**config.mk**
```make
export PLATFORM = asap7
export DESIGN_NAME = mult_recompose
export DESIGN_NICKNAME = d
export VERILOG_FILES = /design/src/rtl/mult_pkg.sv /design/src/rtl/mr_step_counter.sv /design/src/rtl/mult_recompose.sv
export SDC_FILE = /design/constraint.sdc
export NUM_CORES = 1
export LEC_CHECK = 0
export ABC_CLOCK_PERIOD_IN_PS = 325
export BUFFER_PORTS_ARGS = -buffer_cell BUFx2_ASAP7_75t_R
export CAP_MARGIN = 15
export CORE_MARGIN = 1
export CORE_UTILIZATION = 45
export CORNER = TC
export CTS_CLUSTER_SIZE = 25
export DETAILED_ROUTE_END_ITERATION = 8
export PLACE_DENSITY_LB_ADDON = 0.15
export SLEW_MARGIN = 20
export SYNTH_ARGS = -nofsm -noshare
export SYNTH_HDL_FRONTEND = slang
export SYNTH_SLANG_ARGS = --single-unit
```
**constraint.sdc**
```tcl
# times in ps, capacitances in fF
create_clock -name clk -period 325 [get_ports clk]
set_input_delay 65 -clock clk [delete_from_list [all_inputs] [get_ports clk]]
set_output_delay 65 -clock clk [all_outputs]
set_load 10 [all_outputs]
```
**src/rtl/mult_pkg.sv**
```systemverilog
// Shared definitions for the multiply-recompose datapath and its step counter.
package mult_pkg;

  localparam int N_DEF = 3;

  typedef enum logic [1:0] {
    ST_IDLE = 2'd0,
    ST_RUN  = 2'd1,
    ST_DONE = 2'd2
  } state_e;

  // Counter width for N steps; a 1-step counter still needs one bit.
  function automatic int cnt_w(input int n);
    return (n > 1) ? $clog2(n) : 1;
  endfunction

endpackage

```
**src/rtl/mr_step_counter.sv**
```systemverilog
// Step counter with synchronous clear, enable and terminal-count flag at N-1.
module mr_step_counter
  import mult_pkg::*;
#(
  parameter int N = N_DEF
) (
  input  logic clk,
  input  logic rst,
  input  logic clr_i,
  input  logic en_i,
  output logic tc_o
);

  localparam int CW = cnt_w(N);

  logic [CW-1:0] cnt_q, cnt_d;

  always_comb begin
    cnt_d = cnt_q;
    if (clr_i) begin
      cnt_d = '0;
    end else if (en_i) begin
      cnt_d = cnt_q + CW'(1);
    end
  end

  always_ff @(posedge clk) begin
    if (rst) begin
      cnt_q <= '0;
    end else begin
      cnt_q <= cnt_d;
    end
  end

  assign tc_o = (cnt_q == CW'(N - 1));

endmodule

```
**src/rtl/mult_recompose.sv**
```systemverilog
// Sequential shift-add multiply-accumulate, P = portA*portB + portR, init/done handshake.
module mult_recompose
  import mult_pkg::*;
#(
  parameter int N = N_DEF
) (
  input  logic           clk,
  input  logic           rst,
  input  logic           init,
  input  logic [N-1:0]   portA,
  input  logic [N-1:0]   portB,
  input  logic [N-1:0]   portR,
  output logic [2*N-1:0] P,
  output logic           busy,
  output logic           done
);

  state_e           state_q, state_d;
  logic [N-1:0]     a_sh_q, a_sh_d;
  logic [2*N-1:0]   b_sh_q, b_sh_d;
  logic [2*N-1:0]   acc_q, acc_d;
  logic [2*N-1:0]   p_q, p_d;
  logic             done_q, done_d;
  logic             cnt_clr, cnt_en, cnt_tc;

  mr_step_counter #(.N(N)) u_cnt (
    .clk   (clk),
    .rst   (rst),
    .clr_i (cnt_clr),
    .en_i  (cnt_en),
    .tc_o  (cnt_tc)
  );

  always_comb begin
    state_d = state_q;
    a_sh_d  = a_sh_q;
    b_sh_d  = b_sh_q;
    acc_d   = acc_q;
    p_d     = p_q;
    done_d  = 1'b0;
    cnt_clr = 1'b0;
    cnt_en  = 1'b0;
    case (state_q)
      ST_IDLE: begin
        if (init) begin
          a_sh_d  = portA;
          b_sh_d  = {{N{1'b0}}, portB};
          acc_d   = {{N{1'b0}}, portR};
          cnt_clr = 1'b1;
          state_d = ST_RUN;
        end
      end
      ST_RUN: begin
        // Result is bounded below 2^2N, so the 2N-bit add never carries out.
        if (a_sh_q[0]) begin
          acc_d = acc_q + b_sh_q;
        end
        a_sh_d = a_sh_q >> 1;
        b_sh_d = b_sh_q << 1;
        cnt_en = 1'b1;
        if (cnt_tc) begin
          state_d = ST_DONE;
        end
      end
      ST_DONE: begin
        p_d     = acc_q;
        done_d  = 1'b1;
        state_d = ST_IDLE;
      end
      default: begin
        state_d = ST_IDLE;
      end
    endcase
  end

  always_ff @(posedge clk) begin
    if (rst) begin
      state_q <= ST_IDLE;
      a_sh_q  <= '0;
      b_sh_q  <= '0;
      acc_q   <= '0;
      p_q     <= '0;
      done_q  <= 1'b0;
    end else begin
      state_q <= state_d;
      a_sh_q  <= a_sh_d;
      b_sh_q  <= b_sh_d;
      acc_q   <= acc_d;
      p_q     <= p_d;
      done_q  <= done_d;
    end
  end

  assign P    = p_q;
  assign done = done_q;
  assign busy = (state_q != ST_IDLE);

endmodule

```
**asap7_excerpts/config.mk**
```make
# Some lines of asap7/config.mk
# The design's config.mk overrides what is set with ?=.
export DONT_USE_CELLS          = *x1p*_ASAP7* *xp*_ASAP7*
export DONT_USE_CELLS          += SDF* ICG*
export IO_PLACER_H             ?= M4
export IO_PLACER_V             ?= M5
export PLACE_DENSITY ?= 0.60
export MIN_ROUTING_LAYER       ?= M2
export MIN_CLK_ROUTING_LAYER   ?= M4
export MAX_ROUTING_LAYER       ?= M7
```
**asap7_excerpts/tech.lef**
```lef
# Some lines of asap7/lef/asap7_tech_1x_201209.lef
LAYER M2
  TYPE ROUTING ;
  DIRECTION HORIZONTAL ;
  WIDTH 0.018 ;
  PITCH 0.045 0.036 ;
END M2
LAYER M3
  TYPE ROUTING ;
  DIRECTION VERTICAL ;
  PITCH 0.036 ;
  WIDTH 0.018 ;
END M3
LAYER M4
  TYPE ROUTING ;
  DIRECTION HORIZONTAL ;
  PITCH 0.048 ;
  WIDTH 0.024 ;
END M4
LAYER M5
  TYPE ROUTING ;
  DIRECTION VERTICAL ;
  PITCH 0.048 ;
  WIDTH 0.024 ;
END M5
LAYER M6
  TYPE ROUTING ;
  DIRECTION HORIZONTAL ;
  PITCH 0.064 ;
  WIDTH 0.032 ;
END M6
LAYER M7
  TYPE ROUTING ;
  DIRECTION VERTICAL ;
  PITCH 0.064 ;
  WIDTH 0.032 ;
  TYPE ROUTING ;
  DIRECTION VERTICAL ;
END M7
# Some lines of asap7/lef/asap7sc7p5t_28_R_1x_220121a.lef
SITE asap7sc7p5t
  CLASS CORE ;
  SIZE 0.054 BY 0.270 ;
END asap7sc7p5t
```
**asap7_excerpts/setRC.tcl**
```tcl
# Some lines of asap7/setRC.tcl
# Resistance in kohm and capacitance in fF, per um of wire. Final timing uses extracted values instead.
set_layer_rc -layer M2 -resistance 4.62311E-02 -capacitance 1.84542E-01
set_layer_rc -layer M3 -resistance 3.63251E-02 -capacitance 1.53955E-01
set_layer_rc -layer M4 -resistance 2.03083E-02 -capacitance 1.89434E-01
set_layer_rc -layer M5 -resistance 1.93005E-02 -capacitance 1.71593E-01
set_layer_rc -layer M6 -resistance 1.18619E-02 -capacitance 1.76146E-01
set_layer_rc -layer M7 -resistance 1.25311E-02 -capacitance 1.47030E-01
set_wire_rc -signal -resistance 3.23151E-02 -capacitance 1.73323E-01
set_wire_rc -clock -resistance 5.13971E-02 -capacitance 1.44549E-01
```
**asap7_excerpts/cells.lib**
```liberty
/* Excerpt of the cell library that the flow read, with its values unchanged. It holds, for a
   selection of cell families, the type with the most total area after synthesis of run 1. It also
   covers part of the worst setup path after synthesis of run 1. Delay tables are given for some
   arcs of that path. The other tables are samples, cut to their first index points. Units and
   nominal conditions, the same in each file, are given once. Other cells, attributes and tables are
   omitted. */
/* asap7/lib/NLDM/asap7sc7p5t_INVBUF_RVT_TT_nldm_220122.lib.gz */
library (asap7sc7p5t_INVBUF_RVT_TT_nldm_211120) {
  delay_model : table_lookup;
  capacitive_load_unit (1,ff);
  leakage_power_unit : "1pW";
  time_unit : "1ps";
  voltage_unit : "1V";
  nom_temperature : 25;
  nom_voltage : 0.7;
  operating_conditions (PVT_0P7V_25C) {
    process : 1;
    temperature : 25;
    voltage : 0.7;
  }
  lu_table_template (delay_template_7x7_x1) {
    variable_1 : input_net_transition;
    variable_2 : total_output_net_capacitance;
  }
  cell (BUFx6f_ASAP7_75t_R) {
    area : 0.1458;
    pin (Y) {
      direction : output;
      function : "A";
      max_capacitance : 184.32;
      timing () {
        related_pin : "A";
        timing_sense : positive_unate;
        timing_type : combinational;
        cell_fall (delay_template_7x7_x1) {
          index_1 ("5, 10, 20, 40, 80, 160, 320");
          index_2 ("2.88, 5.76, 11.52, 23.04, 46.08, 92.16, 184.32");
          values ( \
            "15.8558, 18.1043, 21.8641, 28.5753, 41.4033, 66.7055, 117.228", \
            "17.6858, 19.9362, 23.7036, 30.4251, 43.2495, 68.5685, 119.083", \
            "21.2604, 23.4789, 27.2467, 33.9522, 46.7578, 72.028, 122.543", \
            "27.2737, 29.6023, 33.501, 40.2615, 53.0502, 78.4474, 128.971", \
            "35.5785, 38.1133, 42.1747, 49.1103, 61.9839, 87.2891, 137.748", \
            "46.8189, 49.6562, 54.0969, 61.3466, 74.2953, 99.6163, 150.213", \
            "62.2754, 65.5446, 70.569, 78.3292, 91.6669, 116.761, 167" \
          );
        }
      }
    }
    pin (A) {
      direction : input;
      capacitance : 1.20287;
    }
  }
}
/* asap7/lib/NLDM/asap7sc7p5t_OA_RVT_TT_nldm_211120.lib.gz */
library (asap7sc7p5t_OA_RVT_TT_nldm_211120) {
  power_lut_template (power_template_7x7_x1) {
    variable_1 : input_transition_time;
    variable_2 : total_output_net_capacitance;
  }
  cell (OA211x2_ASAP7_75t_R) {
    area : 0.11664;
    leakage_power () {
      value : 158.446;
    }
    pin (Y) {
      direction : output;
      function : "(A1 * B * C) + (A2 * B * C)";
      max_capacitance : 92.16;
      internal_power () {
        related_pin : "C";
        when : "(!A1 * A2 * B)";
        rise_power (power_template_7x7_x1) {
          index_1 ("5, 10, 20");
          index_2 ("1.44, 2.88, 5.76");
          values ( \
            "0.182451, 0.188444, 0.196101", \
            "0.18054, 0.186668, 0.194851", \
            "0.179179, 0.184837, 0.192528" \
          );
        }
      }
    }
    pin (A1) {
      direction : input;
      capacitance : 0.488092;
    }
    pin (A2) {
      direction : input;
      capacitance : 0.516908;
    }
    pin (B) {
      direction : input;
      capacitance : 0.393812;
    }
    pin (C) {
      direction : input;
      capacitance : 0.404454;
    }
  }
}
/* asap7/lib/NLDM/asap7sc7p5t_SEQ_RVT_TT_nldm_220123.lib */
library (asap7sc7p5t_SEQ_RVT_TT_nldm_220123) {
  power_lut_template (passive_power_template_7x1) {
    variable_1 : input_transition_time;
  }
  cell (DFFHQNx1_ASAP7_75t_R) {
    area : 0.2916;
    leakage_power () {
      value : 229.737;
    }
    pin (QN) {
      direction : output;
      function : "IQN";
      max_capacitance : 46.08;
    }
    pin (CLK) {
      direction : input;
      capacitance : 0.474736;
      internal_power () {
        when : "(!D * !QN)";
        fall_power (passive_power_template_7x1) {
          index_1 ("5, 10");
          values ( \
            "0.573837, 0.570405" \
          );
        }
      }
    }
    pin (D) {
      direction : input;
      capacitance : 0.558822;
    }
    ff (IQN,IQNN) {
      clocked_on : "CLK";
      next_state : "!D";
    }
  }
}
/* asap7/lib/NLDM/asap7sc7p5t_SIMPLE_RVT_TT_nldm_211120.lib.gz */
library (asap7sc7p5t_SIMPLE_RVT_TT_nldm_211120) {
  lu_table_template (delay_template_7x7_x1) {
    variable_1 : input_net_transition;
    variable_2 : total_output_net_capacitance;
  }
  cell (AND3x1_ASAP7_75t_R) {
    area : 0.08748;
    pin (Y) {
      direction : output;
      function : "(A * B * C)";
      max_capacitance : 46.08;
      timing () {
        related_pin : "C";
        timing_sense : positive_unate;
        timing_type : combinational;
        cell_rise (delay_template_7x7_x1) {
          index_1 ("5, 10, 20, 40, 80, 160, 320");
          index_2 ("0.72, 1.44, 2.88, 5.76, 11.52, 23.04, 46.08");
          values ( \
            "23.3016, 27.0503, 33.5195, 45.324, 68.1895, 113.614, 204.341", \
            "24.2844, 28.0267, 34.4878, 46.3021, 69.1707, 114.61, 205.326", \
            "26.0358, 29.7683, 36.2138, 48.0218, 70.8849, 116.319, 207.043", \
            "28.9377, 32.7618, 39.3041, 51.1692, 74.0579, 119.489, 210.214", \
            "33.3822, 37.2865, 43.9505, 56.0574, 79.0223, 124.483, 215.224", \
            "39.6781, 43.7865, 50.6245, 62.7533, 85.8418, 131.498, 222.377", \
            "48.1156, 52.6303, 59.9047, 72.4038, 95.6326, 141.312, 232.267" \
          );
        }
      }
    }
    pin (A) {
      direction : input;
      capacitance : 0.589755;
    }
    pin (B) {
      direction : input;
      capacitance : 0.553015;
    }
    pin (C) {
      direction : input;
      capacitance : 0.55229;
    }
  }
  cell (NAND2x1_ASAP7_75t_R) {
    area : 0.08748;
    leakage_power () {
      value : 91.2355;
    }
    pin (Y) {
      direction : output;
      function : "(!A) + (!B)";
      max_capacitance : 46.08;
    }
    pin (A) {
      direction : input;
      capacitance : 0.990183;
    }
    pin (B) {
      direction : input;
      capacitance : 0.990331;
    }
  }
}
```
-- Yosys cells after proc, flatten, opt, wreduce, memory -nomap -nowiden
Cells that the tools add are included.
- output and inout bits: 8
- word-level logic and storage cells: 36
- flip-flop bits (word level): 26
- bits in latches: 0
- memories kept: 0
- bits in read-only memories: 0
- bits in writable memories: 0
- multiply operators: 0
- add/sub/neg operators: 2
- div/mod/pow operators: 0
- multiplexer cells: 14
- reduce and logical (&&, ||, !) cells: 7
- bitwise operators: 0
- $lt $le $gt $ge: 0
- equal/unequal tests: 6
- shifts and indexed selects: 0
- operators with widths (kind ; number):
    $pmux W6 S2 ; 2
    $mux W6 ; 3
    $add A6 B6 Y6 ; 1
    $ne A2 B2 Y1 const B ; 3
    $pmux W3 S2 ; 1
    $eq A2 B2 Y1 const B ; 2
    $mux W1 ; 4
    $mux W2 ; 2
    $pmux W2 S2 ; 1
    $reduce_and A2 Y1 ; 2
    $reduce_bool A2 Y1 ; 2
    $mux W3 ; 1
    $reduce_and A3 Y1 ; 1
    $add A2 B1 Y2 const B ; 1
    $eq A2 B1 Y1 const B ; 1
    $logic_not A2 Y1 ; 1
    $reduce_or A2 Y1 ; 1

-- Longest topological paths before layout
Gate-level depths: netlist of run 1.
- word-level depth: 3
- gate-level depth with buffers: 8
- depth with buffers taken out: 8

-- Hierarchy
Synthesis of run 1 repeated with hierarchy kept, for this count alone.
- cell total of the unflattened synthesis: 158
- area, all modules: 20.718 µm²
- modules (own cells, without submodules) (module ; cells an instance ; area each (µm²) ; instances):
    mult_recompose ; 146 ; 19.246 ; 1
    mr_step_counter ; 12 ; 1.473 ; 1

-- Worst setup path after synthesis of run 1
No wires, ideal clock.
- path kind: flip-flop to flip-flop
- start point: register b_sh_q[4]
- end point: register acc_q[5]
- path slack: 38.5 ps
- arrival time: 266.6 ps
- clock period less this slack: 286.5 ps
- buffers on the path: 1
- stages on the path, launching flop included: 8
- path through: DFFHQNx1 -> BUFx6f -> OA22x2 -> OA211x2 -> OR5x1 -> XOR2x2 -> AND3x1 -> OA31x2
- cells in the longest elaborated chain, start to end: 3
- RTL lines (what ; RTL line ; RTL):
    start: declaration ; mult_recompose.sv:20 ; logic [2*N-1:0] b_sh_q, b_sh_d;
    start signal: assignment ; mult_recompose.sv:87 ; b_sh_q <= b_sh_d;
    $add A6 B6 Y6 ; mult_recompose.sv:56 ; acc_d = acc_q + b_sh_q;
    $mux W6 ; mult_recompose.sv:55 ; if (a_sh_q[0]) begin
    $pmux W6 S2 ; mult_recompose.sv:43 ; case (state_q)
    end signal: assignment ; mult_recompose.sv:81 ; acc_q <= '0;
    end signal: assignment ; mult_recompose.sv:88 ; acc_q <= acc_d;
    end: declaration ; mult_recompose.sv:21 ; logic [2*N-1:0] acc_q, acc_d;
Every way passes these cells. The select of a mux whose other input is x is not followed.
A chain may end at the register's enable or synchronous reset.

-- Final worst setup path of run 1
- start point: register acc_q[1]
- end point: register acc_q[4]
- cells in the longest elaborated chain, start to end: 3
- RTL lines (what ; RTL line):
    $add A6 B6 Y6 ; mult_recompose.sv:56
    $mux W6 ; mult_recompose.sv:55
    $pmux W6 S2 ; mult_recompose.sv:43
Every way passes these cells. The select of a mux whose other input is x is not followed.

-- The excerpt's cells in the synthesized netlist of run 1
- instances and area (cell type ; number ; area (µm²)):
    DFFHQNx1 ; 26 ; 7.582
    OA211x2 ; 17 ; 1.983
    NAND2x1 ; 14 ; 1.225
    BUFx6f ; 3 ; 0.437
    AND3x1 ; 4 ; 0.350
    other types (21) ; 96 ; 9.302
    all cells ; 160 ; 20.879

-- Worst setup path after synthesis of run 1, arc by arc
No wires, ideal clock.
- path kind: flip-flop to flip-flop
- launch clock arrival: 0.0 ps
- arc by arc (cell type ; pins ; edges ; slew at the input (ps) ; load capacitance (fF) ; arc delay (ps)):
    DFFHQNx1 ; CLK to QN ; rise to fall ; 0.0 ; 1.20 ; 47.2
    BUFx6f ; A to Y ; fall to fall ; 22.9 ; 5.21 ; 23.9
    OA22x2 ; B1 to Y ; fall to fall ; 10.9 ; 0.78 ; 25.9
    OA211x2 ; B to Y ; fall to fall ; 10.1 ; 0.47 ; 34.1
    OR5x1 ; C to Y ; fall to fall ; 12.5 ; 0.96 ; 46.2
    XOR2x2 ; B to Y ; fall to rise ; 18.0 ; 1.52 ; 37.3
    AND3x1 ; C to Y ; rise to rise ; 13.1 ; 0.87 ; 25.6
    OA31x2 ; A2 to Y ; rise to rise ; 14.4 ; 0.56 ; 26.3
- arrival time: 266.6 ps
- data required time: 305.1 ps
- path slack: 38.5 ps

==> results of run 1 <==
-- final cells by class --
class	instances	area, um2
clock buffers	4	0.335
fillers	249	19.9
inverters	21	0.933
multi-input cells	104	11.5
flip-flops and latches	26	7.58
well taps	48	1.40
repair buffers	27	2.08
-- sequential cells by signal (all words and copies together) (netlist names) --
register     cells
u_cnt.cnt_q      2
a_sh_q           3
acc_q            6
done             1
state_q          2
b_sh_q           6
P                6
-- layer usage --
metal / part of all wire [%] / vias to the layer above
M1: - / 595
M2: 43 / 765
M3: 47 / 55
M4: 7.2 / 9
M5: 2.0 / 0
M6: 0 / 0
M7: 0 / -
-- worst max path at each step --
stage	end	slack [ps]	cells past startpoint
2_1_floorplan	acc_q[5]	39	7
3_3_place_gp	acc_q[5]	35	6
3_5_place_dp	acc_q[4]	34	7
4_1_cts	acc_q[4]	32	7
5_1_grt	acc_q[4]	22	7
6_report	acc_q[4]	31	7
-- power by group through the flow --
stage,Sequential (mW),Clock (mW),Combinational (mW)
final,0.103,0.0441,0.0382
after global routing,0.104,0.0466,0.0400
after CTS,0.103,0.0448,0.0384
after detailed placement,0.108,0,0.0382
after global placement,0.107,0,0.0380
after floorplan,0.106,0,0.0341
-- through the flow --
step | hold slack [ps] | util (%)
finish | 36.1 | 54.5
CTS | 35.2 | 54.5
global placement | 57.5 | 53.7
global route | 36.5 | 54.5
detailed placement | 59.4 | 53.7
floorplan | 56.3 | -
-- worst max-delay path, stage by stage (launching register included) --
cell and delay [ps]:
DFFHQNx1 73, INVx1 25, FAx1 39, MAJx2 33, MAJx2 24, XNOR2x2 36
OR4x1 40, AOI21x1 13
-- synth_stat cells (3+ instances only) --
master,n
AND2x2,13
AO22x1,5
OAI22x1,4
NOR2x1,6
DFFHQNx1,26
AO21x1,8
XNOR2x2,4
OA21x2,4
AOI211x1,5
BUFx2,6
INVx1,20
OR3x1,8
AND3x1,4
BUFx6f,3
OA211x2,17
NAND2x1,14
-- placed cells by master, fill, tap and decap left out --
cell type / instances
DFFHQNx1: 26
BUFx2: 22
INVx1: 20
OA211x2: 17
NAND2x1: 14
AND2x2: 13
AO21x1: 8
OR3x1: 8
BUFx3: 8
NOR2x1: 6
AO22x1: 5
AOI211x1: 5
OA21x2: 4
OAI22x1: 4
AND3x1: 4
XNOR2x2: 4
OA22x2: 2
MAJx2: 2
AOI21x1: 2
INVx2: 1
OR5x1: 1
XOR2x2: 1
OA31x2: 1
OR4x1: 1
AO32x1: 1
FAx1: 1
BUFx4f: 1
-- cells by family (layout without fill, tap and decap cells) --
group / after synthesis / in the layout / synth area share [%]
AO/OA/AOI/OAI: 49 / 49 / 29.1
XOR/XNOR: 5 / 5 / 3.84
adder cells (fa/ha/maj): 3 / 3 / 2.23
buffers and inverters: 30 / 52 / 8.66
flip-flops: 26 / 26 / 36.3
AND/OR/NAND/NOR: 47 / 47 / 19.9
==> summary.md, run 1 <==
| Metric | Value |
|---|---|
| Outcome | `complete, no violations` |
| Count of final hold-check violations | `0` |
| Critical R2R Launch | `acc_q[1]` |
| Synth top area cells | `DFFHQNx1, OA211x2, NAND2x1` |
| RSZ-0062 raised after global routing | `no` |
| CTS Buf Count | `3` |
| Maximum VDD drop | `1.85 mV` |
| Initial Util | `47.7%` |
| Seq cells post-synth | `26` |
| Crit path from | `acc_q[1]` |
| Maximum clock frequency | `3.41 GHz` |
| Hold Crit Class | `in -> reg` |
| Layout area overhead | `14.1%` |
| Initial DRT Pass Iterations | `2` |
| Post-CTS setup buffer count | `0` |
| Max Root-Sink Buffers | `2` |
| R2r setup slk | `31 ps` |
| Net Count, Synth | `173` |
| HP Start | `rst` |
| Period utilisation layout | `90.4%` |
| M4 routed WL | `25 um` |
| Async SR Flop Fraction | `0%` |
| Cell variety after synth | `26` |
| Gr busiest metal | `M2` |
| Clock Power Share | `23.8%` |
| M4 Resource Use GR | `1.92%` |
| Largest net degree at the start of global routing | `18` |
| # diodes | `0` |
| CTS tree | `built` |
| Total Power | `185 uW` |
| Buffers added on ports | `19` |
| Minimum clock period | `294 ps` |
| RR Endpoint | `acc_q[4]` |
| Height of the die | `8.81 um` |
| Post-Layout Cell Count | `230` |
| Post-CTS sizing | `0` |
| Core Footprint | `43.7 um2` |
| Hold EP | `b_sh_q[2]` |
| Row count | `24` |
| Nets | `196` |
| Cts hold-fix bufs | `0` |
| First-pass GRT wire length | `607 um` |
| Max Cap Viol | `0` |
| Mean Syn Cell Area | `0.130 um2` |
| DRC violations left | `0` |
| Synth area leader | `DFFHQNx1` |
| Clk_skew | `5.15 ps` |
| Synthesized area | `20.9 um2` |
| Initial DRC count | `29` |
| Die X | `8.81 um` |
| DR WL M3 | `162 um` |
| Wl on M2 | `150 um` |
| CTS root buffer | `BUFx2` |
| Slew @ Worst Pin | `119 ps` |
| GRT Total Usage | `6.05%` |
| ANT nets after route | `0` |
| Clock latency on the worst-skew pair | `51 ps` |
| Via count | `1,424` |
| Post-route cell area | `23.8 um2` |
| CTS sink count | `26` |
| Vias in the first global route | `1,405` |
| WL final | `346 um` |
| M2 Use GR | `14.4%` |
| I/O pins | `20` |
| Vias/cell | `6.19` |
| Top-area cell type share of the netlist area | `36.3%` |
| Net switching power | `52.9 uW` |
| Worst path arrival time | `333 ps` |
| Hpwl dp | `271 um` |
| Critical Path End Type | `register` |
| Area after DPL | `23.5 um2` |
| GPL Wtd Cong | `0.479` |
| Worst Slack Setup Final | `31.3 ps` |
| GR Util M3 | `11.3%` |
| Final Slew Violations | `0` |
| Req. time, crit path | `364 ps` |
| Htree depth | `1` |
| Sw Ratio | `28.5%` |
| Hold path cells | `2` |
| Die Area | `77.6 um2` |
| GRT overflow | `0` |
| Share of layout cells above drive strength 1 | `41.8%` |
| Post-Place Cells | `226` |
| Synth Flop Type | `DFFHQNx1` |
| Worst slack, placed | `34.0 ps` |
| Crit Path Class | `reg -> reg` |
| Setup-failing EPs final | `0` |
| Power per Cell Area | `7790 nW/um2` |
| Rel. slew slack | `63.0%` |
| P_leak | `20.5 nW` |
| Yosys warnings | `1` |
| Reg power frac | `55.6%` |
| Internal Power | `133 uW` |
| Clk pin slew, worst setup/hold paths | `45 ps` |
| Post-synthesis cell count | `160` |
| Seq/Total Area, Yosys | `36.3%` |
| R2R depth | `7` |
| Part of the power in combinational logic | `20.6%` |
| Wirelength per Cell | `1.50 um` |
| CP Launch Type | `register` |
| Setup TNS Final | `0 ps` |
| Maximum fanout along the worst path | `5` |
Note: power is estimated with default switching activity, not from simulation.
==> run 2, diff against run 1 <==
Settings changed: ABC_AREA from default to 1.
==> summary.md, run 2 <==
| Metric | Value |
|---|---|
| Outcome | `complete, no violations` |
| Top-area cell type share of the netlist area | `37.5%` |
| Period utilisation layout | `85.6%` |
| Initial DRC count | `20` |
| Commonest cells in the netlist | `INVx1, DFFHQNx1, NAND2x1` |
| Layout area overhead | `13.0%` |
| Cts hold-fix bufs | `0` |
| Req. time, crit path | `260 ps` |
| CTS root buffer | `BUFx2` |
| Initial Util | `47.0%` |
| Wl on M2 | `129 um` |
| # diodes | `0` |
| GRT overflow | `0` |
| M4 routed WL | `18 um` |
| Minimum clock period | `278 ps` |
| Commonest non-fill, non-tap cells in the layout | `INVx1, DFFHQNx1, NAND2x1, BUFx2, NOR2x1` |
| First-pass GRT wire length | `538 um` |
| CTS Buf Count | `3` |
| Core Footprint | `43.0 um2` |
| Worst path arrival time | `213 ps` |
| WL final | `311 um` |
| Cell variety after synth | `26` |
| Setup-failing EPs final | `0` |
| Post-route cell area | `22.8 um2` |
| Initial DRT Pass Iterations | `2` |
| P_leak | `19.2 nW` |
| GPL Wtd Cong | `0.479` |
| Slew @ Worst Pin | `122 ps` |
| DR WL M3 | `150 um` |
| Post-CTS sizing | `0` |
| Largest net degree at the start of global routing | `15` |
| ANT nets after route | `0` |
| Seq cells post-synth | `26` |
| Maximum fanout along the worst path | `9` |
| Share of layout cells above drive strength 1 | `30.8%` |
| Async SR Flop Fraction | `0%` |
| Die X | `8.70 um` |
| Crit Path Class | `reg -> out` |
| Height of the die | `8.70 um` |
| Net Count, Synth | `177` |
| Power per Cell Area | `7690 nW/um2` |
| Nets | `196` |
| Die Area | `75.7 um2` |
| I/O pins | `20` |
| Synthesized area | `20.2 um2` |
| Clk pin slew, worst setup/hold paths | `45 ps` |
| Setup TNS Final | `0 ps` |
| Synth top area cells | `DFFHQNx1, NAND2x1, INVx1` |
| CTS tree | `built` |
| Rel. slew slack | `61.9%` |
| Wirelength per Cell | `1.35 um` |
| Post-CTS setup buffer count | `0` |
| Count of final hold-check violations | `0` |
| Maximum clock frequency | `3.59 GHz` |
| CP Launch Type | `register` |
| Mean Syn Cell Area | `0.123 um2` |
| Max Root-Sink Buffers | `2` |
| Seq/Total Area, Yosys | `37.5%` |
| Vias/cell | `5.73` |
| Yosys warnings | `1` |
| Via count | `1,318` |
| Hold Crit Class | `in -> reg` |
| Synth area leader | `DFFHQNx1` |
| Hpwl dp | `255 um` |
| RSZ-0062 raised after global routing | `no` |
| Max Cap Viol | `0` |
| Row count | `24` |
| Htree depth | `1` |
| Top-count cell post-synth | `INVx1` |
| Synth Flop Type | `DFFHQNx1` |
| Post-synthesis cell count | `164` |
| Buffers added on ports | `19` |
| Vias in the first global route | `1,290` |
| Maximum VDD drop | `1.83 mV` |
| Area after DPL | `22.5 um2` |
| Clk_skew | `5.33 ps` |
| GRT Total Usage | `5.49%` |
| Clock latency on the worst-skew pair | `51 ps` |
| Critical Path End Type | `output pin` |
| Leading cell type in the layout, fill and taps excluded | `INVx1` |
| Final Slew Violations | `0` |
| DRC violations left | `0` |
| CTS sink count | `26` |
run 2: cell count changes after synthesis, sizes merged, moves of 5 or more:
cell,delta
NAND2,+12
NOR2,+6
AND2,-9
OA211,-8
OR3,-8
AOI211,-5
AO32,+5
INV,+12
AO22,-5
AOI21,+5
run 2: power by group:
part | leakage, nW | switching [mW] | internal, mW
sequential | 5.76 | 0.00441 | 0.0981
combinational | 13.1 | 0.0165 | 0.0131
clock | 0.341 | 0.0283 | 0.0152
total | 19.2 | 0.0493 | 0.126
run 2: final cells by class:
class	count	area [um2]
sequential	26	7.58
tap	48	1.40
inverter	33	1.53
timing repair buffer	20	1.47
clock buffer	4	0.335
fill	248	20.2
multi-input combinational	99	10.5
run 2: stage by stage:
stage	total power [mW]	hold slack (ps)	worst slack, ps	instances	utilization (%)
after floorplan	0.133	64.7	100	164	-
after global placement	0.136	67.0	70.2	226	52.3
after detailed placement	0.137	67.7	66.4	226	52.3
after CTS	0.177	30.5	47.0	230	53.0
after global routing	0.181	29.2	38.8	230	53.0
final	0.176	31.5	46.8	230	53.0
run 2: cells by family after synthesis:
kind of cell             after synthesis  share of synthesized area (%)
AO/OA/AOI/OAI                         40                           22.3
XOR/XNOR                               6                           4.76
adder cells (fa/ha/maj)                2                           1.66
buffers and inverters                 39                           10.5
flip-flops                            26                           37.5
AND/OR/NAND/NOR                       51                           23.3
run 2: worst paths after layout:
path / from / end / slack, ps / depth (start not counted)
max: state_q[0] / busy / 47 / 2
min reg2reg: u_cnt.cnt_q[1] / state_q[1] / 60 / 2
max reg2reg: state_q[0] / u_cnt.cnt_q[1] / 61 / 5
min: rst / acc_q[3] / 32 / 2
run 2: critical path, stage by stage (launching register included):
cell and delay [ps]:
DFFHQNx1 92, NAND2x1 27, BUFx2 42
run 2: routing by layer:
layer	vias to the layer above	global-route usage, %	part of all wire, %
M1	561	-	-
M2	703	11.8	41
M3	42	11.0	48
M4	12	1.46	5.8
M5	0	2.49	4.2
M6	0	0	0
M7	-	0	0
==> run 3, diff against run 2 <==
Settings changed: ABC_CLOCK_PERIOD_IN_PS 325 to 280.
Clock period 325 ps to 280 ps, I/O delays scaled along.
==> summary.md, run 3 (synthesized netlist as in run 2, its figures left out) <==
| Metric | Value |
|---|---|
| CP Launch Type | `register` |
| Rel. slew slack | `60.8%` |
| RR Endpoint | `u_cnt.cnt_q[1]` |
| M2 Use GR | `12.3%` |
| Nets | `197` |
| I/O pins | `20` |
| R2r setup slk | `29 ps` |
| Htree depth | `1` |
| Post-Place Cells | `227` |
| Post-CTS sizing | `0` |
| Gr busiest metal | `M2` |
| Peak per-stage delay on the critical path | `91 ps` |
| Sw Ratio | `28.4%` |
| Layout area overhead | `12.8%` |
| Critical Path End Type | `output pin` |
| Net switching power | `55.9 uW` |
| Clk_skew | `4.40 ps` |
| HP Start | `rst` |
| Req. time, crit path | `224 ps` |
| Share of layout cells above drive strength 1 | `30.8%` |
| Commonest non-fill, non-tap cells in the layout | `INVx1, DFFHQNx1, NAND2x1, BUFx2, NOR2x1` |
| Initial Util | `47.0%` |
| Maximum fanout along the worst path | `9` |
| Delay-heaviest family, CP | `flip-flops` |
| Row count | `24` |
| Wirelength per Cell | `1.39 um` |
| CTS root buffer | `BUFx2` |
| Clk pin slew, worst setup/hold paths | `43 ps` |
| Leading cell type in the layout, fill and taps excluded | `INVx1` |
| GRT overflow | `0` |
| Crit Path Class | `reg -> out` |
| Worst path arrival time | `210 ps` |
| Reg power frac | `60.4%` |
| Count of final hold-check violations | `0` |
| WL final | `320 um` |
| CTS tree | `built` |
| Height of the die | `8.70 um` |
| Post-Layout Cell Count | `230` |
| RSZ-0062 raised after global routing | `no` |
| Vias in the first global route | `1,326` |
| Setup-failing EPs final | `0` |
| Post-CTS setup buffer count | `0` |
| # diodes | `0` |
| GR Util M3 | `11.6%` |
| Max Cap Viol | `0` |
| Power per Cell Area | `8620 nW/um2` |
| Period utilisation layout | `95.1%` |
| Die X | `8.70 um` |
| Hold path cells | `2` |
| Core Footprint | `43.0 um2` |
| DRC violations left | `0` |
| Vias/cell | `5.77` |
| Crit path buffers/inverters | `1` |
| Maximum clock frequency | `3.75 GHz` |
| Slowest stage cell on the critical path | `DFFHQNx1` |
| Buffers added on ports | `19` |
| Die Area | `75.7 um2` |
| Hpwl dp | `259 um` |
| Initial DRT Pass Iterations | `2` |
| CTS Buf Count | `3` |
| Via count | `1,327` |
| Outcome | `complete, no violations` |
| FILL cells | `235` |
| Initial DRC count | `11` |
| Minimum clock period | `266 ps` |
| Slew @ Worst Pin | `126 ps` |
| Maximum VDD drop | `2.06 mV` |
| First-pass GRT wire length | `564 um` |
| Internal Power | `141 uW` |
| GRT Total Usage | `5.71%` |
| Final Slew Violations | `0` |
| Critical R2R Launch | `state_q[0]` |
| Max Root-Sink Buffers | `2` |
| P_leak | `19.2 nW` |
| Cts hold-fix bufs | `0` |
| Setup TNS Final | `0 ps` |
| Hold EP | `acc_q[3]` |
| GPL Wtd Cong | `0.486` |
| Clock Power Share | `21.8%` |
| Clock latency on the worst-skew pair | `50 ps` |
| R2R depth | `5` |
| CTS sink count | `26` |
| Part of the power in combinational logic | `17.8%` |
| M4 Resource Use GR | `1.73%` |
| Largest net degree at the start of global routing | `16` |
| Hold Crit Class | `in -> reg` |
| Critical-path cell list | `NAND2x1 -> BUFx2` |
| ANT nets after route | `0` |
[run 3: cell count changes in the layout (fill, tap and decap cells not counted)]
cell,previous run,this run
BUFx3,1,2
BUFx4f,1,0
[run 3: how the worst max path moves through the flow]
stage	to	depth (start not counted)	slack (ps)	start
3_5_place_dp	u_cnt.cnt_q[1]	5	33	state_q[0]
6_report	busy	2	14	state_q[0]
4_1_cts	busy	2	13	state_q[0]
2_1_floorplan	acc_q[2]	5	55	acc_q[1]
5_1_grt	busy	2	5	state_q[0]
3_3_place_gp	u_cnt.cnt_q[1]	5	37	state_q[0]
[run 3: power by group through the flow]
stage                     registers (mW)  logic, mW  clock network (mW)
after CTS                          0.119     0.0352              0.0434
after global placement             0.124     0.0351                   0
after global routing               0.119     0.0370              0.0459
final                              0.119     0.0350              0.0428
after detailed placement           0.124     0.0352                   0
after floorplan                    0.123     0.0318                   0
[run 3: layer usage]
metal,routed length (um),vias up
M1,-,562
M2,127,705
M3,156,48
M4,25,12
M5,11,0
M6,0,0
M7,0,-
[run 3: per-stage QoR]
| stage | worst slack, ps | power, mW | area (um2) | util, % | hold WS, ps |
|---|---|---|---|---|---|
| after CTS | 12.7 | 0.198 | 22.8 | 53.0 | 23.0 |
| after floorplan | 55.1 | 0.154 | 20.2 | - | 64.7 |
| after global placement | 37.2 | 0.159 | 22.6 | 52.5 | 69.7 |
| final | 13.7 | 0.197 | 22.8 | 53.0 | 23.1 |
| after detailed placement | 32.9 | 0.159 | 22.6 | 52.5 | 68.4 |
| after global routing | 5.07 | 0.202 | 22.8 | 53.0 | 22.4 |
[run 3: cell type report]
class / count / area [um2] / area share (%)
repair buffers: 21 / 1.56 / 6.84
clock buffers: 3 / 0.219 / 0.959
flip-flops and latches: 26 / 7.58 / 33.2
inverters: 33 / 1.53 / 6.71
multi-input cells: 99 / 10.5 / 46.1
well taps: 48 / 1.40 / 6.14
